This run uses the IHP SG13G2 PDK with a modified .lib file. The gates' delay, capacitance and power values were changed, so the results differ from those of the original IHP SG13G2. The other PDK files (.lef, .gds, wire RC) are unchanged.

File: src/rtl/mem_arb_n_pkg.sv
// mem_arb_n_pkg: shared types for the N-client memory arbiter.
// Arbitration mode, FSM state and operation enums plus the client-ID width helper.
package mem_arb_n_pkg;

  typedef enum logic [1:0] {
    ARB_FIXED = 2'd0,
    ARB_LIST  = 2'd1,
    ARB_RR    = 2'd2,
    ARB_RSVD  = 2'd3
  } arb_mode_t;

  typedef enum logic {
    ARB_IDLE   = 1'b0,
    ARB_ACCESS = 1'b1
  } arb_state_t;

  typedef enum logic {
    OP_RD = 1'b0,
    OP_WR = 1'b1
  } op_t;

  // Client ID width; never narrower than one bit.
  function automatic int cw_of(input int n);
    return (n > 1) ? $clog2(n) : 1;
  endfunction

endpackage

File: src/rtl/mem_arb_n_if.sv
// mem_arb_n_if: client, memory and configuration bundle of mem_arb_n.
// slave = arbiter side, master = clients/memory/config side.
interface mem_arb_n_if
  import mem_arb_n_pkg::*;
#(
  parameter int NUM_CLIENTS = 4,
  parameter int ADDR_WIDTH  = 8,
  parameter int DATA_WIDTH  = 8
);
  localparam int CW = cw_of(NUM_CLIENTS);

  logic                            en;
  logic [1:0]                      mode;
  logic [NUM_CLIENTS*CW-1:0]       prio_list;
  logic [NUM_CLIENTS-1:0]          c_rd;
  logic [NUM_CLIENTS-1:0]          c_wr;
  logic [NUM_CLIENTS*ADDR_WIDTH-1:0] c_addr;
  logic [NUM_CLIENTS*DATA_WIDTH-1:0] c_wr_data;
  logic [NUM_CLIENTS*DATA_WIDTH-1:0] c_rd_data;
  logic [NUM_CLIENTS-1:0]          c_ack;
  logic                            m_rd;
  logic                            m_wr;
  logic [ADDR_WIDTH-1:0]           m_addr;
  logic [DATA_WIDTH-1:0]           m_wr_data;
  logic [DATA_WIDTH-1:0]           m_rd_data;
  logic                            m_ack;
  logic [CW-1:0]                   grant_id;
  logic                            busy;
  logic                            timeout_err;

  modport slave (
    input  en, mode, prio_list,
    input  c_rd, c_wr, c_addr, c_wr_data,
    input  m_rd_data, m_ack,
    output c_rd_data, c_ack,
    output m_rd, m_wr, m_addr, m_wr_data,
    output grant_id, busy, timeout_err
  );

  modport master (
    output en, mode, prio_list,
    output c_rd, c_wr, c_addr, c_wr_data,
    output m_rd_data, m_ack,
    input  c_rd_data, c_ack,
    input  m_rd, m_wr, m_addr, m_wr_data,
    input  grant_id, busy, timeout_err
  );

endinterface

File: src/rtl/mem_arb_n_pick.sv
// mem_arb_n_pick: combinational winner select (fixed/list/round-robin).
// Ports: req, mode, prio_list, ptr, starved in; win (client ID) out.
module mem_arb_n_pick
  import mem_arb_n_pkg::*;
#(
  parameter int NUM_CLIENTS = 4,
  parameter int CW          = cw_of(NUM_CLIENTS)
) (
  input  logic [NUM_CLIENTS-1:0]    req,
  input  arb_mode_t                 mode,
  input  logic [NUM_CLIENTS*CW-1:0] prio_list,
  input  logic [CW-1:0]             ptr,
  input  logic [NUM_CLIENTS-1:0]    starved,
  output logic [CW-1:0]             win
);
  localparam int N = NUM_CLIENTS;

  logic          found;
  logic [N-1:0]  st;
  logic [CW-1:0] id;
  logic [CW-1:0] ri;
  int            idx;

  always_comb begin
    win   = '0;
    found = 1'b0;
    st    = starved & req;
    id    = '0;
    ri    = '0;
    idx   = 0;
    // A starved requester overrides every mode.
    if (|st) begin
      for (int i = 0; i < N; i++) begin
        if (!found && st[i]) begin
          win   = CW'(i);
          found = 1'b1;
        end
      end
    end else begin
      unique case (mode)
        ARB_LIST: begin
          for (int i = 0; i < N; i++) begin
            id = prio_list[i*CW +: CW];
            if (!found && (int'(id) < N)) begin
              if (req[id]) begin
                win   = id;
                found = 1'b1;
              end
            end
          end
        end
        ARB_RR: begin
          for (int i = 0; i < N; i++) begin
            idx = int'(ptr) + i;
            if (idx >= N) idx = idx - N;
            ri = CW'(idx);
            if (!found && req[ri]) begin
              win   = ri;
              found = 1'b1;
            end
          end
        end
        ARB_FIXED, ARB_RSVD: begin
          for (int i = 0; i < N; i++) begin
            if (!found && req[i]) begin
              win   = CW'(i);
              found = 1'b1;
            end
          end
        end
      endcase
    end
  end

endmodule

File: src/rtl/mem_arb_n.sv
// mem_arb_n: N-client memory arbiter with holding regs and anti-starvation.
// Ports: clk, rst (async, active-high), bus (mem_arb_n_if.slave). Option: MEM_ARB_TIMEOUT_EN.
module mem_arb_n
  import mem_arb_n_pkg::*;
#(
  parameter int NUM_CLIENTS    = 4,
  parameter int ADDR_WIDTH     = 8,
  parameter int DATA_WIDTH     = 8,
  parameter int STARVE_LIMIT   = 7,
  parameter int TIMEOUT_CYCLES = 255
) (
  input logic       clk,
  input logic       rst,
  mem_arb_n_if.slave bus
);
  localparam int N  = NUM_CLIENTS;
  localparam int AW = ADDR_WIDTH;
  localparam int DW = DATA_WIDTH;
  localparam int CW = cw_of(N);
  localparam int SW = $clog2(STARVE_LIMIT + 1);

  if (N < 2 || N > 16 || TIMEOUT_CYCLES < 1) begin : g_bad_cfg
    $error("mem_arb_n: unsupported parameters");
  end

  arb_state_t    state;
  op_t           op;
  logic [AW-1:0] h_addr;
  logic [DW-1:0] h_wdata;
  logic [CW-1:0] gid;
  logic [CW-1:0] ptr;
  logic [CW-1:0] win;
  logic [SW-1:0] starve [N];
  logic [N-1:0]  req;
  logic [N-1:0]  starved;
  logic [AW-1:0] s_addr;
  logic [DW-1:0] s_wdata;
  logic          s_wr;
  logic          busy;
  logic          start;
  logic          to_hit;
  logic          done;

  always_comb begin
    req     = bus.c_rd | bus.c_wr;
    starved = '0;
    s_addr  = '0;
    s_wdata = '0;
    s_wr    = 1'b0;
    for (int i = 0; i < N; i++) begin
      starved[i] = (starve[i] == SW'(STARVE_LIMIT));
      if (CW'(i) == win) begin
        s_addr = bus.c_addr[i*AW +: AW];
        s_wr   = bus.c_wr[i];
        // Write wins over read; read captures no data.
        s_wdata = bus.c_wr[i] ? bus.c_wr_data[i*DW +: DW] : '0;
      end
    end
  end

  mem_arb_n_pick #(
    .NUM_CLIENTS(N),
    .CW(CW)
  ) u_pick (
    .req(req),
    .mode(arb_mode_t'(bus.mode)),
    .prio_list(bus.prio_list),
    .ptr(ptr),
    .starved(starved),
    .win(win)
  );

  assign busy  = (state == ARB_ACCESS);
  assign start = (state == ARB_IDLE) && bus.en && (|req) && !bus.m_ack;
  assign done  = busy && (bus.m_ack || to_hit);

`ifdef MEM_ARB_TIMEOUT_EN
  localparam int TW = $clog2(TIMEOUT_CYCLES + 1);
  logic [TW-1:0] tcnt;

  // A real ack in the limit cycle still completes normally.
  assign to_hit = busy && !bus.m_ack
               && (tcnt == TW'(TIMEOUT_CYCLES));

  always_ff @(posedge clk or posedge rst) begin
    if (rst) begin
      tcnt <= '0;
    end else if (start) begin
      tcnt <= '0;
    end else if (busy && !bus.m_ack && !to_hit) begin
      tcnt <= tcnt + 1'b1;
    end
  end
`else
  assign to_hit = 1'b0;
`endif

  always_ff @(posedge clk or posedge rst) begin
    if (rst) begin
      state   <= ARB_IDLE;
      op      <= OP_RD;
      h_addr  <= '0;
      h_wdata <= '0;
      gid     <= '0;
      ptr     <= '0;
      for (int i = 0; i < N; i++) starve[i] <= '0;
    end else begin
      unique case (state)
        ARB_IDLE: begin
          if (start) begin
            state   <= ARB_ACCESS;
            gid     <= win;
            op      <= s_wr ? OP_WR : OP_RD;
            h_addr  <= s_addr;
            h_wdata <= s_wdata;
            for (int i = 0; i < N; i++) begin
              if (CW'(i) == win) begin
                starve[i] <= '0;
              end else if (req[i] && !starved[i]) begin
                starve[i] <= starve[i] + 1'b1;
              end
            end
          end
        end
        ARB_ACCESS: begin
          if (done) begin
            state <= ARB_IDLE;
            ptr   <= (gid == CW'(N - 1)) ? '0 : gid + 1'b1;
          end
        end
        default: state <= ARB_IDLE;
      endcase
    end
  end

  always_comb begin
    bus.busy        = busy;
    bus.grant_id    = gid;
    bus.timeout_err = to_hit;
    bus.m_rd        = busy && (op == OP_RD) && !to_hit;
    bus.m_wr        = busy && (op == OP_WR) && !to_hit;
    bus.m_addr      = busy ? h_addr : '0;
    bus.m_wr_data   = (busy && op == OP_WR) ? h_wdata : '0;
    bus.c_ack       = '0;
    bus.c_rd_data   = '0;
    if (done) begin
      for (int i = 0; i < N; i++) begin
        if (CW'(i) == gid) begin
          bus.c_ack[i] = 1'b1;
          if (op == OP_RD && !to_hit) begin
            bus.c_rd_data[i*DW +: DW] = bus.m_rd_data;
          end
        end
      end
    end
  end

endmodule

File: src/flat_wrapper.sv
// flat-port wrapper written by rule: the top's interface ports become plain ports
module mem_arb_n_flat import mem_arb_n_pkg::*;
#(
  parameter int NUM_CLIENTS    = 4,
  parameter int ADDR_WIDTH     = 8,
  parameter int DATA_WIDTH     = 8,
  parameter int STARVE_LIMIT   = 7,
  parameter int TIMEOUT_CYCLES = 255
)
  (clk, rst, bus_en, bus_mode, bus_prio_list, bus_c_rd, bus_c_wr, bus_c_addr, bus_c_wr_data, bus_m_rd_data, bus_m_ack, bus_c_rd_data, bus_c_ack, bus_m_rd, bus_m_wr, bus_m_addr, bus_m_wr_data, bus_grant_id, bus_busy, bus_timeout_err);
  mem_arb_n_if #(.NUM_CLIENTS(NUM_CLIENTS), .ADDR_WIDTH(ADDR_WIDTH), .DATA_WIDTH(DATA_WIDTH)) bus_i ();
  input logic clk;
  input logic rst;
  input wire logic [$bits(bus_i.en)-1:0] bus_en;
  input wire logic [$bits(bus_i.mode)-1:0] bus_mode;
  input wire logic [$bits(bus_i.prio_list)-1:0] bus_prio_list;
  input wire logic [$bits(bus_i.c_rd)-1:0] bus_c_rd;
  input wire logic [$bits(bus_i.c_wr)-1:0] bus_c_wr;
  input wire logic [$bits(bus_i.c_addr)-1:0] bus_c_addr;
  input wire logic [$bits(bus_i.c_wr_data)-1:0] bus_c_wr_data;
  input wire logic [$bits(bus_i.m_rd_data)-1:0] bus_m_rd_data;
  input wire logic [$bits(bus_i.m_ack)-1:0] bus_m_ack;
  output wire logic [$bits(bus_i.c_rd_data)-1:0] bus_c_rd_data;
  output wire logic [$bits(bus_i.c_ack)-1:0] bus_c_ack;
  output wire logic [$bits(bus_i.m_rd)-1:0] bus_m_rd;
  output wire logic [$bits(bus_i.m_wr)-1:0] bus_m_wr;
  output wire logic [$bits(bus_i.m_addr)-1:0] bus_m_addr;
  output wire logic [$bits(bus_i.m_wr_data)-1:0] bus_m_wr_data;
  output wire logic [$bits(bus_i.grant_id)-1:0] bus_grant_id;
  output wire logic [$bits(bus_i.busy)-1:0] bus_busy;
  output wire logic [$bits(bus_i.timeout_err)-1:0] bus_timeout_err;
  assign bus_i.en = bus_en;
  assign bus_i.mode = bus_mode;
  assign bus_i.prio_list = bus_prio_list;
  assign bus_i.c_rd = bus_c_rd;
  assign bus_i.c_wr = bus_c_wr;
  assign bus_i.c_addr = bus_c_addr;
  assign bus_i.c_wr_data = bus_c_wr_data;
  assign bus_i.m_rd_data = bus_m_rd_data;
  assign bus_i.m_ack = bus_m_ack;
  assign bus_c_rd_data = bus_i.c_rd_data;
  assign bus_c_ack = bus_i.c_ack;
  assign bus_m_rd = bus_i.m_rd;
  assign bus_m_wr = bus_i.m_wr;
  assign bus_m_addr = bus_i.m_addr;
  assign bus_m_wr_data = bus_i.m_wr_data;
  assign bus_grant_id = bus_i.grant_id;
  assign bus_busy = bus_i.busy;
  assign bus_timeout_err = bus_i.timeout_err;
  mem_arb_n #(.NUM_CLIENTS(NUM_CLIENTS), .ADDR_WIDTH(ADDR_WIDTH), .DATA_WIDTH(DATA_WIDTH), .STARVE_LIMIT(STARVE_LIMIT), .TIMEOUT_CYCLES(TIMEOUT_CYCLES)) u_core (.clk(clk), .rst(rst), .bus(bus_i));
endmodule
File: config.mk
export PLATFORM = ihp-sg13g2
export DESIGN_NAME = mem_arb_n_flat
export DESIGN_NICKNAME = d
export VERILOG_FILES = /design/src/rtl/mem_arb_n_pkg.sv /design/src/rtl/mem_arb_n_if.sv /design/src/rtl/mem_arb_n_pick.sv /design/src/rtl/mem_arb_n.sv /design/src/flat_wrapper.sv
export SDC_FILE = /design/constraint.sdc
export NUM_CORES = 1
export LEC_CHECK = 0
export BUFFER_PORTS_ARGS = -buffer_cell sg13g2_buf_4
export CAP_MARGIN = 30
export CORE_MARGIN = 35
export CORE_UTILIZATION = 54
export DETAILED_ROUTE_END_ITERATION = 10
export LIB_FILES = /design/modified/sg13g2_stdcell_typ_1p20V_25C.lib
export MAX_ROUTING_LAYER = Metal4
export PLACE_DENSITY_LB_ADDON = 0.12
export SETUP_SLACK_MARGIN = 0.02
export SLEW_MARGIN = 20
export SYNTH_ARGS = -nofsm -noshare
export SYNTH_HDL_FRONTEND = slang
export SYNTH_HIERARCHICAL = 1
export SYNTH_SLANG_ARGS = --single-unit
export TNS_END_PERCENT = 5
File: constraint.sdc
create_clock -name clk -period 4.3 [get_ports clk]
set_clock_uncertainty 0.1 [all_clocks]
set_input_delay 0.43 -clock clk [delete_from_list [all_inputs] [get_ports clk]]
set_output_delay 0.43 -clock clk [all_outputs]
set_load 0.03 [all_outputs]
File: ihp-sg13g2_excerpts/config.mk
# Some lines of ihp-sg13g2/config.mk
# The design's config.mk overrides what is set with ?=.
export DONT_USE_CELLS += \
sg13g2_lgcp_1 \
sg13g2_sighold \
sg13g2_slgcp_1 \
sg13g2_dfrbp_2
export MIN_ROUTING_LAYER    ?= Metal2
export MAX_ROUTING_LAYER    ?= Metal5
File: ihp-sg13g2_excerpts/tech.lef
# Some lines of ihp-sg13g2/lef/sg13g2_tech.lef
LAYER Metal1
  TYPE ROUTING ;
  DIRECTION HORIZONTAL ;
  PITCH 0.42 ;
  WIDTH 0.16 ;
END Metal1
LAYER Metal2
  TYPE ROUTING ;
  DIRECTION VERTICAL ;
  PITCH 0.48 ;
  WIDTH 0.20 ;
END Metal2
LAYER Metal3
  TYPE ROUTING ;
  DIRECTION HORIZONTAL ;
  PITCH 0.42 ;
  WIDTH 0.20 ;
END Metal3
LAYER Metal4
  TYPE ROUTING ;
  DIRECTION VERTICAL ;
  PITCH 0.48 ;
  WIDTH 0.20 ;
END Metal4
LAYER Metal5
  TYPE ROUTING ;
  DIRECTION HORIZONTAL ;
  PITCH 0.42 ;
  WIDTH 0.20 ;
END Metal5
# Some lines of ihp-sg13g2/lef/sg13g2_stdcell.lef
SITE CoreSite
  CLASS CORE ;
  SIZE 0.48 BY 3.78 ;
END CoreSite
File: ihp-sg13g2_excerpts/setRC.tcl
# Some lines of ihp-sg13g2/setRC.tcl
# Resistance in kohm and capacitance in pF, per um of wire. Final timing uses extracted values instead.
set_layer_rc -layer Metal2 -resistance 2.53519E-03 -capacitance 1.69121E-04
set_layer_rc -layer Metal3 -resistance 1.54329E-03 -capacitance 1.82832E-04
set_layer_rc -layer Metal4 -resistance 6.31424E-04 -capacitance 1.66454E-04
set_layer_rc -layer Metal5 -resistance 6.84051E-04 -capacitance 8.57431E-05
set_wire_rc -signal -resistance 2.07259E-03 -capacitance 1.73072E-04
set_wire_rc -clock -resistance 2.48603E-03 -capacitance 1.44812E-04
File: ihp-sg13g2_excerpts/modified/cells.lib
/* modified .lib (not the original values) */
/* Excerpt of the modified library that the flow read. Cells: for some kinds of gate, the type with
   the most total area after synthesis (run 1). It also covers part of the worst setup path after
   synthesis (run 1). Some of that path's arcs have their delay table, with only the index points
   near the path's slews and loads. The other tables are samples, cut to their first index points.
   Other cells, attributes and tables are omitted. */
/* /design/modified/sg13g2_stdcell_typ_1p20V_25C.lib (modified) */
library (sg13g2_stdcell_typ_1p20V_25C) {
  delay_model : table_lookup;
  capacitive_load_unit (1,pf);
  leakage_power_unit : "1pW";
  time_unit : "1ns";
  voltage_unit : "1V";
  nom_voltage : 1.2;
  power_lut_template (POWER_7x7ds1) {
    variable_1 : input_transition_time;
    variable_2 : total_output_net_capacitance;
  }
  lu_table_template (TIMING_DELAY_7x7ds1) {
    variable_1 : input_net_transition;
    variable_2 : total_output_net_capacitance;
  }
  power_lut_template (passive_POWER_7x1ds1) {
    variable_1 : input_transition_time;
  }
  cell (sg13g2_a21oi_1) {
    area : 9.072;
    cell_leakage_power : 153.399;
    pin (Y) {
      direction : "output";
      function : "!((A1*A2)+B1)";
      timing () {
        related_pin : "A1";
        timing_sense : negative_unate;
        timing_type : combinational;
        cell_rise (TIMING_DELAY_7x7ds1) {
          index_1 ("0.0186, 0.0966");
          index_2 ("0.001, 0.0234, 0.039");
          values ( \
            "0.0318989, 0.121518, 0.18274", \
            "0.0494005, 0.14359, 0.205101" \
          );
        }
      }
    }
    pin (A1) {
      direction : "input";
      capacitance : 0.00379754;
    }
    pin (A2) {
      direction : "input";
      capacitance : 0.00384236;
    }
    pin (B1) {
      direction : "input";
      capacitance : 0.00362665;
    }
  }
  cell (sg13g2_and2_1) {
    area : 9.072;
    cell_leakage_power : 144.491;
    pin (X) {
      direction : "output";
      function : "(A*B)";
    }
    pin (A) {
      direction : "input";
      capacitance : 0.00302565;
    }
    pin (B) {
      direction : "input";
      capacitance : 0.00301798;
    }
  }
  cell (sg13g2_and3_1) {
    area : 12.7008;
    pin (X) {
      direction : "output";
      function : "(A*B*C)";
      timing () {
        related_pin : "B";
        timing_sense : positive_unate;
        timing_type : combinational;
        cell_rise (TIMING_DELAY_7x7ds1) {
          index_1 ("0.0966, 0.174");
          index_2 ("0.001, 0.0234");
          values ( \
            "0.167417, 0.2657", \
            "0.196797, 0.297228" \
          );
        }
      }
    }
    pin (A) {
      direction : "input";
      capacitance : 0.00301751;
    }
    pin (B) {
      direction : "input";
      capacitance : 0.00299215;
    }
    pin (C) {
      direction : "input";
      capacitance : 0.00300175;
    }
  }
  cell (sg13g2_buf_16) {
    area : 45.36;
    cell_leakage_power : 1454.66;
    pin (X) {
      direction : "output";
      function : "A";
    }
    pin (A) {
      direction : "input";
      capacitance : 0.0190959;
    }
  }
  cell (sg13g2_buf_8) {
    area : 23.5872;
    pin (X) {
      direction : "output";
      function : "A";
      timing () {
        related_pin : "A";
        timing_sense : positive_unate;
        timing_type : combinational;
        cell_fall (TIMING_DELAY_7x7ds1) {
          index_1 ("0.0186, 0.0966");
          index_2 ("0.001, 0.1872");
          values ( \
            "0.0731273, 0.149157", \
            "0.11623, 0.193663" \
          );
        }
      }
    }
    pin (A) {
      direction : "input";
      capacitance : 0.00959367;
    }
  }
  cell (sg13g2_dfrbpq_1) {
    area : 48.9888;
    cell_leakage_power : 775.984;
    pin (Q) {
      direction : "output";
      function : "IQ";
      timing () {
        related_pin : "CLK";
        timing_sense : non_unate;
        timing_type : rising_edge;
        cell_rise (TIMING_DELAY_7x7ds1) {
          index_1 ("0.0186, 0.0966, 0.174");
          index_2 ("0.001, 0.0234");
          values ( \
            "0.159438, 0.225987", \
            "0.197761, 0.264896", \
            "0.223943, 0.290955" \
          );
        }
      }
    }
    pin (CLK) {
      direction : "input";
      capacitance : 0.00340671;
      internal_power () {
        rise_power (passive_POWER_7x1ds1) {
          index_1 ("0.0186, 0.0966, 0.174");
          values ( \
            "0.0119305, 0.0115133, 0.0115419" \
          );
        }
      }
    }
    pin (D) {
      direction : "input";
      capacitance : 0.00174613;
    }
    pin (RESET_B) {
      direction : "input";
      capacitance : 0.00625659;
    }
    ff (IQ,IQN) {
      clear : "RESET_B'";
      clocked_on : "CLK";
      next_state : "D";
    }
  }
  cell (sg13g2_inv_1) {
    area : 5.4432;
    cell_leakage_power : 66.7834;
    pin (Y) {
      direction : "output";
      function : "!(A)";
      timing () {
        related_pin : "A";
        timing_sense : negative_unate;
        timing_type : combinational;
        cell_rise (TIMING_DELAY_7x7ds1) {
          index_1 ("0.0186, 0.0966");
          index_2 ("0.001, 0.0234");
          values ( \
            "0.0178913, 0.0738603", \
            "0.0346551, 0.11082" \
          );
        }
      }
    }
    pin (A) {
      direction : "input";
      capacitance : 0.00329757;
    }
  }
  cell (sg13g2_mux2_1) {
    area : 18.144;
    cell_leakage_power : 465.581;
    pin (X) {
      direction : "output";
      function : "(!S*A0)+(S*A1)";
      timing () {
        related_pin : "A1";
        timing_sense : positive_unate;
        timing_type : combinational;
        cell_rise (TIMING_DELAY_7x7ds1) {
          index_1 ("0.0186, 0.0966");
          index_2 ("0.001, 0.0234, 0.039");
          values ( \
            "0.0532636, 0.105971, 0.137391", \
            "0.0769536, 0.130839, 0.162372" \
          );
        }
      }
      internal_power () {
        related_pin : "S";
        rise_power (POWER_7x7ds1) {
          index_1 ("0.0186, 0.0966, 0.174");
          index_2 ("0.001, 0.0234");
          values ( \
            "0.0151582, 0.0157938", \
            "0.0150057, 0.015609", \
            "0.0149536, 0.0154387" \
          );
        }
      }
    }
    pin (A0) {
      direction : "input";
      capacitance : 0.0035591;
    }
    pin (A1) {
      direction : "input";
      capacitance : 0.0036923;
    }
    pin (S) {
      direction : "input";
      capacitance : 0.0064644;
    }
  }
  cell (sg13g2_nand2b_1) {
    area : 9.072;
    pin (Y) {
      direction : "output";
      function : "!(!A_N*B)";
      timing () {
        related_pin : "A_N";
        timing_sense : positive_unate;
        timing_type : combinational;
        cell_fall (TIMING_DELAY_7x7ds1) {
          index_1 ("0.0186, 0.0966");
          index_2 ("0.001, 0.0234");
          values ( \
            "0.0563853, 0.142817", \
            "0.0853723, 0.172338" \
          );
        }
      }
    }
    pin (A_N) {
      direction : "input";
      capacitance : 0.00244398;
    }
    pin (B) {
      direction : "input";
      capacitance : 0.00329765;
    }
  }
  cell (sg13g2_nand3_1) {
    area : 9.072;
    cell_leakage_power : 126.418;
    pin (Y) {
      direction : "output";
      function : "!(A*B*C)";
      internal_power () {
        related_pin : "C";
        rise_power (POWER_7x7ds1) {
          index_1 ("0.0186, 0.0966");
          index_2 ("0.001, 0.0234");
          values ( \
            "0.00332957, 0.00334644", \
            "0.003029, 0.00319539" \
          );
        }
      }
    }
    pin (A) {
      direction : "input";
      capacitance : 0.00313895;
    }
    pin (B) {
      direction : "input";
      capacitance : 0.00328034;
    }
    pin (C) {
      direction : "input";
      capacitance : 0.0032473;
    }
  }
  cell (sg13g2_nor2_1) {
    area : 7.2576;
    cell_leakage_power : 82.0943;
    pin (Y) {
      direction : "output";
      function : "!(A+B)";
    }
    pin (A) {
      direction : "input";
      capacitance : 0.0035576;
    }
    pin (B) {
      direction : "input";
      capacitance : 0.0034153;
    }
  }
  cell (sg13g2_nor3_1) {
    area : 9.072;
    pin (Y) {
      direction : "output";
      function : "!(A+B+C)";
      timing () {
        related_pin : "A";
        timing_sense : negative_unate;
        timing_type : combinational;
        cell_rise (TIMING_DELAY_7x7ds1) {
          index_1 ("0.0186, 0.0966, 0.174");
          index_2 ("0.001, 0.0234, 0.039");
          values ( \
            "0.0667869, 0.239774, 0.358564", \
            "0.0890358, 0.263596, 0.382758", \
            "0.102548, 0.282474, 0.401823" \
          );
        }
      }
    }
    pin (A) {
      direction : "input";
      capacitance : 0.00352285;
    }
    pin (B) {
      direction : "input";
      capacitance : 0.00353604;
    }
    pin (C) {
      direction : "input";
      capacitance : 0.00339155;
    }
  }
  cell (sg13g2_o21ai_1) {
    area : 9.072;
    cell_leakage_power : 212.755;
    pin (Y) {
      direction : "output";
      function : "!((A1+A2)*B1)";
      timing () {
        related_pin : "A1";
        timing_sense : negative_unate;
        timing_type : combinational;
        cell_rise (TIMING_DELAY_7x7ds1) {
          index_1 ("0.0186, 0.0966");
          index_2 ("0.001, 0.0234");
          values ( \
            "0.070852, 0.237045", \
            "0.101069, 0.271394" \
          );
        }
      }
    }
    pin (A1) {
      direction : "input";
      capacitance : 0.00333783;
    }
    pin (A2) {
      direction : "input";
      capacitance : 0.00330719;
    }
    pin (B1) {
      direction : "input";
      capacitance : 0.00317753;
    }
  }
  cell (sg13g2_or2_1) {
    area : 9.072;
    cell_leakage_power : 165.449;
    pin (X) {
      direction : "output";
      function : "(A+B)";
      timing () {
        related_pin : "A";
        timing_sense : positive_unate;
        timing_type : combinational;
        cell_fall (TIMING_DELAY_7x7ds1) {
          index_1 ("0.0186, 0.0966");
          index_2 ("0.001, 0.0234");
          values ( \
            "0.101074, 0.17154", \
            "0.133076, 0.204438" \
          );
        }
      }
    }
    pin (A) {
      direction : "input";
      capacitance : 0.00308594;
    }
    pin (B) {
      direction : "input";
      capacitance : 0.0028714;
    }
  }
  cell (sg13g2_tielo) {
    area : 7.2576;
    cell_leakage_power : 94.2922;
    pin (L_LO) {
      direction : "output";
      function : "0";
    }
  }
  cell (sg13g2_xnor2_1) {
    area : 14.5152;
    cell_leakage_power : 284.36;
    pin (Y) {
      direction : "output";
      function : "!(A^B)";
      timing () {
        related_pin : "A";
        timing_sense : non_unate;
        timing_type : combinational;
        cell_rise (TIMING_DELAY_7x7ds1) {
          index_1 ("0.0186, 0.0966, 0.174");
          index_2 ("0.001, 0.0234, 0.039");
          values ( \
            "0.0658193, 0.225562, 0.33438", \
            "0.0991447, 0.264485, 0.373744", \
            "0.119847, 0.298104, 0.408306" \
          );
        }
      }
    }
    pin (A) {
      direction : "input";
      capacitance : 0.0062964;
    }
    pin (B) {
      direction : "input";
      capacitance : 0.00569891;
    }
  }
}
Results with the modified .lib:
# == Cells and area after synthesis (run 1), for the excerpt's cell types ==
# synth_cells_by_type
cell,count,area_um2
dfrbpq_1,34,1665.6
mux2_1,25,453.6
nand3_1,33,299.4
nor2_1,40,290.3
o21ai_1,22,199.6
buf_16,4,181.4
a21oi_1,18,163.3
and2_1,18,163.3
buf_8,5,117.9
nand2b_1,13,117.9
inv_1,21,114.3
and3_1,5,63.5
or2_1,5,45.4
nor3_1,4,36.3
xnor2_1,1,14.5
tielo,1,7.3
types not in the excerpt (16),108,1286.0
all cells,357,5219.6

# == Cell delays on the worst setup path before layout (run 1) ==
# No wires, ideal clock.
# synth_launch
path_kind,input to register
input_arrival_ns,0.4300
# synth_path_arcs
cell,arc,edge_in_out,in_slew_ns,output_load_pF,arc_delay_ns,out_arrival_ns
buf_8,A->X,fall->fall,0.0000,0.0318,0.0754,0.5054
or2_1,A->X,fall->fall,0.0311,0.0029,0.1122,0.6175
buf_2,A->X,fall->fall,0.0302,0.0350,0.1303,0.7478
buf_8,A->X,fall->fall,0.0756,0.0361,0.1191,0.8669
mux2_1,A0->X,fall->fall,0.0357,0.0035,0.0810,0.9479
mux2_1,A0->X,fall->fall,0.0266,0.0024,0.0757,1.0236
nand2b_1,A_N->Y,fall->fall,0.0244,0.0071,0.0823,1.1058
nor3_1,A->Y,fall->rise,0.0517,0.0035,0.0958,1.2016
nor2_1,A->Y,rise->fall,0.0747,0.0032,0.0441,1.2457
o21ai_1,A1->Y,fall->rise,0.0279,0.0030,0.0892,1.3349
buf_2,A->X,rise->rise,0.0743,0.0564,0.1939,1.5289
and3_1,B->X,rise->rise,0.1435,0.0026,0.1922,1.7211
buf_1,A->X,rise->rise,0.0424,0.0307,0.1694,1.8905
nand2_1,B->Y,rise->fall,0.1545,0.0031,0.0735,1.9640
nand4_1,D->Y,fall->rise,0.0420,0.0038,0.0474,2.0114
mux2_1,A1->X,rise->rise,0.0412,0.0017,0.0619,2.0733
# synth_capture
arrival_time_ns,2.0733
required_ns,4.0820
slack_ns,2.0087

Results with the modified .lib:
==> impl_metrics.env, run 1 <==
export IMPL_drv_cap=0
export IMPL_leakagePower_uw=0.2615
export IMPL_yosys_warnings=5
export IMPL_antenna_found_initial=0
export IMPL_multi_input_area_mm2=0.002954
export IMPL_area_growth_synth_to_final_pct=40.88
export IMPL_tapCellCount=0
export IMPL_end_kind="flip-flop"
export IMPL_cts_sinks=34
export IMPL_place_area_mm2=0.007190
export IMPL_drt_pre_antenna_iters=4
export IMPL_num_antenna_cells=0
export IMPL_viasPerCell=5.921
export IMPL_synth_xor_area_share_pct=0.2781
export IMPL_p_total_uw=1927
export IMPL_metal2_length_um=8909
export IMPL_vdd_drop_max_mv=2.540
export IMPL_hold_viol_final=0
export IMPL_worstPathArrival_ns=2.85
export IMPL_grt_pass1_wl_um=24690
export IMPL_pin_count=152
export IMPL_ys_seq_area_share_pct=31.91
export IMPL_nets=620
export IMPL_worst_path_most_repeated_cell="buf_1"
export IMPL_setup_viol=0
export IMPL_synth_area_per_cell_um2=14.62
export IMPL_die_height_um=168.3
export IMPL_period_minus_slack_ns=2.783
export IMPL_syn_inst=357
export IMPL_path_class="input pin to flip-flop"
export IMPL_synthesis_area_mm2=0.005220
export IMPL_synth_simple_area_share_pct=30.28
export IMPL_start_kind="input pin"
export IMPL_hpwl_um=14680
export IMPL_fmax_mhz=359.4
export IMPL_gp_congestion=0.7177
export IMPL_final_area_mm2=0.007354
export IMPL_start_util_pct=56.41
export IMPL_final_max_slew_viol_count=0
export IMPL_cpMaxStageDelayCell="buf_1"
export IMPL_syn_num_nets=451
export IMPL_required_ns=4.37
export IMPL_initialDrtViolationCount=245
export IMPL_final_core_util_pct=79.47
export IMPL_port_buffer_count=150
export IMPL_cp_slowest_stage_delay_ns=0.48
export IMPL_track_usage_pct=11.02
export IMPL_holdBufCountCts=0
export IMPL_drv_fanout=0
export IMPL_status="finished, final reports clean"
export IMPL_synth_cell_types=32
export IMPL_drc=0
export IMPL_ant_nets=0
export IMPL_die_w_um=168.3
export IMPL_die_area_mm2=0.02833
export IMPL_ys_seq_elements=34
export IMPL_cts_setup_buffers=0
export IMPL_cts_root_buf="buf_4"
export IMPL_wl_metal4_um=455
export IMPL_htree_num_levels=3
export IMPL_drive_gt1_share_pct=30.75
export IMPL_grt_pass1_vias=3135
export IMPL_crit_buf_inv=5
export IMPL_tns_ns=0
export IMPL_fillers=388
export IMPL_clock_latency_ns=0.28
export IMPL_routed_top_layer="Metal4"
export IMPL_post_cts_resized=0
export IMPL_grt_max_degree=9
export IMPL_design_core_area_mm2=0.009253
export IMPL_power_density_mw_per_mm2=262.0
export IMPL_synth_compound_area_share_pct=10.77
export IMPL_rows=25
export IMPL_dr_total_vias=3138
export IMPL_muxShareOfSynthArea_pct=15.26
export IMPL_rsz0062_at_grt="false"
export IMPL_path_clk_slew_ns=0.05
export IMPL_crit_chain="buf_4, or2_1, buf_1, inv_1, o21ai_1, nand2_1, nor3_1, nor2_1, o21ai_1, buf_1, buf_1, mux4_1, mux2_1"
export IMPL_fin_hold_ws_ns=0.1984
export IMPL_period_share_pct=64.71
export IMPL_hold_path_class="flip-flop to flip-flop"
export IMPL_cts_buffers=9
export IMPL_dr_wl_metal3_um=7460
export IMPL_slew_limit_headroom_pct=78.47
export IMPL_crit_family="buffers and inverters"
export IMPL_wirelength_um=16830
export IMPL_synth_comb_area_leader="simple AND/OR/NAND/NOR gates"
export IMPL_synth_ff_type="dfrbpq_1"
export IMPL_cts_buffer_depth=2
export IMPL_wl_per_cell_um=31.75
export IMPL_tritoncts="done"
export IMPL_tightest_slew_ns=0.5397
export IMPL_seq_area_mm2=0.001666
export IMPL_grt_overflow=0
export IMPL_crit_fanout=8
## cells in the final DEF (no fill, tap or decap), types with 2 or more instances in the layout
cell type | Yosys | routed
buf_4 | 3 | 159
nor2_1 | 40 | 40
buf_1 | 10 | 35
nand2_1 | 35 | 35
dfrbpq_1 | 34 | 34
nand3_1 | 33 | 33
inv_1 | 21 | 27
mux2_1 | 25 | 25
o21ai_1 | 22 | 22
a21oi_1 | 18 | 18
and2_1 | 18 | 18
nand4_1 | 14 | 14
nand2b_1 | 13 | 13
a22oi_1 | 12 | 12
mux4_1 | 9 | 9
nor2b_1 | 7 | 7
or2_1 | 5 | 5
and3_1 | 5 | 5
nor3_1 | 4 | 4
a221oi_1 | 3 | 3
nand2_2 | 2 | 2
nor4_1 | 2 | 2
a21o_1 | 2 | 2
## per-stage QoR
step / cells / setup slack (ns)
6_report: 530 / 1.517
2_1_floorplan: 357 / 2.009
4_1_cts: 530 / 1.532
5_1_grt: 530 / 1.370
3_3_place_gp: 515 / 1.417
3_5_place_dp: 515 / 1.235
## layer usage
metal   global-route usage (%)  vias up
Metal2                   20.31     1420
Metal3                   12.39       99
Metal5                       -        -
Metal4                       0        0
Metal1                       -     1619
## flip-flops by register name (all words and copies together), names as in the netlist
register	flops
u_core/bus.busy	1
u_core/bus.grant_id	2
u_core/h_addr	8
u_core/h_wdata	8
u_core/op	1
u_core/ptr	2
u_core/starve	12
## power breakdown
group / switching, uW / total (uW) / internal, uW
registers: 77.3 / 747 / 670
logic: 443 / 1010 / 571
clock network: 89.0 / 166 / 77.0
## path summary, 6_finish.rpt
kind	start	depth (start not counted)	slack, ns	end
max	bus_c_wr[1]	13	1.52	u_core/h_addr[4]
min	u_core/h_wdata[4]	1	0.20	u_core/h_wdata[4]
max reg2reg	u_core/starve[9]	11	1.99	u_core/h_addr[4]
min reg2reg	u_core/h_wdata[4]	1	0.20	u_core/h_wdata[4]
max in group asynchronous	rst	4	2.95	u_core/ptr[1]
min in group asynchronous	rst	2	0.43	u_core/h_wdata[0]
## cell type report
| cell class | instances | area share (%) |
|---|---|---|
| multi-input combinational | 273 | 40.17 |
| timing repair buffer | 185 | 33.06 |
| sequential | 34 | 22.65 |
| inverter | 22 | 1.801 |
| clock buffer | 9 | 1.776 |
| clock inverter | 6 | 0.4441 |
| tie | 1 | 0.09869 |
## cells in the mapped netlist, types with 3 or more instances
cell / count / area, um^2
mux4_1: 9 / 342.9
buf_8: 5 / 117.9
and3_1: 5 / 63.50
nand2b_1: 13 / 117.9
nor3_1: 4 / 36.29
a221oi_1: 3 / 43.55
o21ai_1: 22 / 199.6
nor2_1: 40 / 290.3
mux2_1: 25 / 453.6
a21oi_1: 18 / 163.3
buf_16: 4 / 181.4
buf_4: 3 / 43.55
nand2_1: 35 / 254.0
dfrbpq_1: 34 / 1666
nand3_1: 33 / 299.4
a22oi_1: 12 / 130.2
nand4_1: 14 / 152.4
or2_1: 5 / 45.36
and2_1: 18 / 163.3
buf_1: 10 / 72.58
inv_1: 21 / 114.3
nor2b_1: 7 / 63.50
buf_2: 5 / 45.36
## cell families (layout without fill, tap and decap cells)
family | Yosys count | after routing
and+or+nand+nor | 181 | 181
AOI/OAI and AO/OA | 57 | 57
xor gates and xnor gates | 1 | 1
DFF | 34 | 34
other | 1 | 1
buffers and inverters | 49 | 222
muxes | 34 | 34
Note: power is estimated with default switching activity, not from simulation.
==> run 2: changes to the inputs <==
CORE_UTILIZATION = 45   (was 54)
clock period = 2.55 ns   (was 4.3 ns; I/O delays follow)
Results with the modified .lib:
==> impl_metrics.env, run 2 (synthesis gave the netlist of run 1 again) <==
export IMPL_status="finished, final reports clean"
export IMPL_pin_count=152
export IMPL_hold_path_class="input pin to flip-flop"
export IMPL_setup_viol=0
export IMPL_grt_max_degree=9
export IMPL_start_util_pct=47.57
export IMPL_cts_setup_buffers=0
export IMPL_wirelength_um=16930
export IMPL_cts_buffers=9
export IMPL_vdd_drop_max_mv=7.789
export IMPL_metal2_length_um=8669
export IMPL_path_class="input pin to flip-flop"
export IMPL_num_antenna_cells=0
export IMPL_final_max_slew_viol_count=0
export IMPL_top_register="u_core/starve"
export IMPL_grt_pass1_vias=3176
export IMPL_min_to="u_core/bus.busy"
export IMPL_design_core_area_mm2=0.01097
export IMPL_wl_per_cell_um=31.77
export IMPL_required_ns=2.61
export IMPL_rsz0062_at_grt="false"
export IMPL_hold_start="bus_m_ack"
export IMPL_hold_viol_final=0
export IMPL_mostFrequentLayoutCell="buf_4"
export IMPL_slew_limit_headroom_pct=85.95
export IMPL_leakagePower_uw=0.4254
export IMPL_period_minus_slack_ns=2.116
export IMPL_grt_pass1_wl_um=24350
export IMPL_htree_num_levels=3
export IMPL_largest_reg_flops=12
export IMPL_top_regs="u_core/starve x12, u_core/h_addr x8, u_core/h_wdata x8"
export IMPL_drv_fanout=0
export IMPL_grt_overflow=0
export IMPL_antenna_found_initial=0
export IMPL_r2r_start="u_core/starve[9]"
export IMPL_post_cts_resized=0
export IMPL_drc=0
export IMPL_rows=27
export IMPL_drt_pre_antenna_iters=4
export IMPL_clock_latency_ns=0.28
export IMPL_path_clk_slew_ns=0.05
export IMPL_r2r_cells=12
export IMPL_cts_buffer_depth=2
export IMPL_crit_fanout=8
export IMPL_period_share_pct=83.00
export IMPL_start_kind="input pin"
export IMPL_tightest_slew_ns=0.3524
export IMPL_area_growth_synth_to_final_pct=41.81
export IMPL_holdBufCountCts=0
export IMPL_cts_root_buf="buf_4"
export IMPL_tapCellCount=0
export IMPL_die_area_mm2=0.03158
export IMPL_cts_sinks=34
export IMPL_ant_nets=0
export IMPL_fmax_mhz=472.5
export IMPL_layout_common_cells="buf_4 (160), nor2_1 (40), nand2_1 (35)"
export IMPL_tritoncts="done"
export IMPL_port_buffer_count=150
export IMPL_rrSetupSlack_ns=0.49
export IMPL_dr_total_vias=3131
export IMPL_die_w_um=177.7
export IMPL_nets=623
export IMPL_die_height_um=177.7
export IMPL_viasPerCell=5.874
export IMPL_final_core_util_pct=67.46
export IMPL_whs_path_depth=3
export IMPL_track_usage_pct=9.779
export IMPL_power_density_mw_per_mm2=444.4
export IMPL_initialDrtViolationCount=169
export IMPL_worstPathArrival_ns=2.18
export IMPL_dr_wl_metal3_um=7799
export IMPL_tns_ns=0
export IMPL_end_kind="flip-flop"
export IMPL_gp_congestion=0.7568
export IMPL_wl_metal4_um=462
export IMPL_drive_gt1_share_pct=31.33
export IMPL_hpwl_um=14630
export IMPL_r2r_end="u_core/h_wdata[4]"
export IMPL_drv_cap=0
[run 2: area by class of cell]
| type | instances | area, um^2 |
|---|---|---|
| clock buffers | 9 | 130.6 |
| tie cells | 1 | 7.258 |
| repair buffers | 188 | 2480 |
| inverters | 22 | 132.5 |
| flip-flops and latches | 34 | 1666 |
| multi-input cells | 273 | 2954 |
| fillers | 533 | 3571 |
| clock inverters | 6 | 32.66 |
[run 2: worst max path at each step]
stage                     start                 to  slack, ns  cells after the start
floorplan           bus_c_wr[0]  u_core/h_wdata[0]       0.43                     16
global placement    bus_c_wr[3]   u_core/h_addr[4]       0.26                     12
detailed placement  bus_c_wr[1]  u_core/h_wdata[1]       0.18                     14
CTS                 bus_c_wr[1]  u_core/h_wdata[0]       0.47                     14
global route        bus_c_wr[1]  u_core/h_wdata[0]       0.33                     14
finish              bus_c_wr[1]  u_core/h_wdata[4]       0.43                     14
[run 2: per-layer routing]
layer / track usage, % / part of all wire (%) / vias up
Metal5: - / 0 / -
Metal4: 0.1259 / 2.7 / 0
Metal3: 11.30 / 46 / 80
Metal2: 17.51 / 51 / 1424
Metal1: - / - / 1627
[run 2: worst max-delay path: stages]
cell and delay, ns:
buf_4 0.08, or2_1 0.19, buf_1 0.20, nand2_2 0.06, nand2_2 0.05, a221oi_1 0.13
and4_1 0.24, a221oi_1 0.06, o21ai_1 0.16, nor2b_1 0.24, buf_1 0.26, nand3_1 0.11
nand4_1 0.05, mux2_1 0.07
[run 2: per-stage QoR]
stage               setup slack, ns  cells  power (uW)  cell area, um^2  hold WS [ns]
finish                       0.4336    533        3290             7403        0.1182
global route                 0.3293    533        3457             7403        0.1062
floorplan                    0.4337    357        2570             5220        0.1658
detailed placement           0.1835    518        3018             7239        0.1845
global placement             0.2602    518        2984             7239        0.1807
CTS                          0.4740    533        3305             7403        0.1064
[run 2: power breakdown]
part / switching (uW) / total, uW / internal, uW
registers: 129 / 1260 / 1130
logic: 759 / 1750 / 991
clock network: 151 / 281 / 130
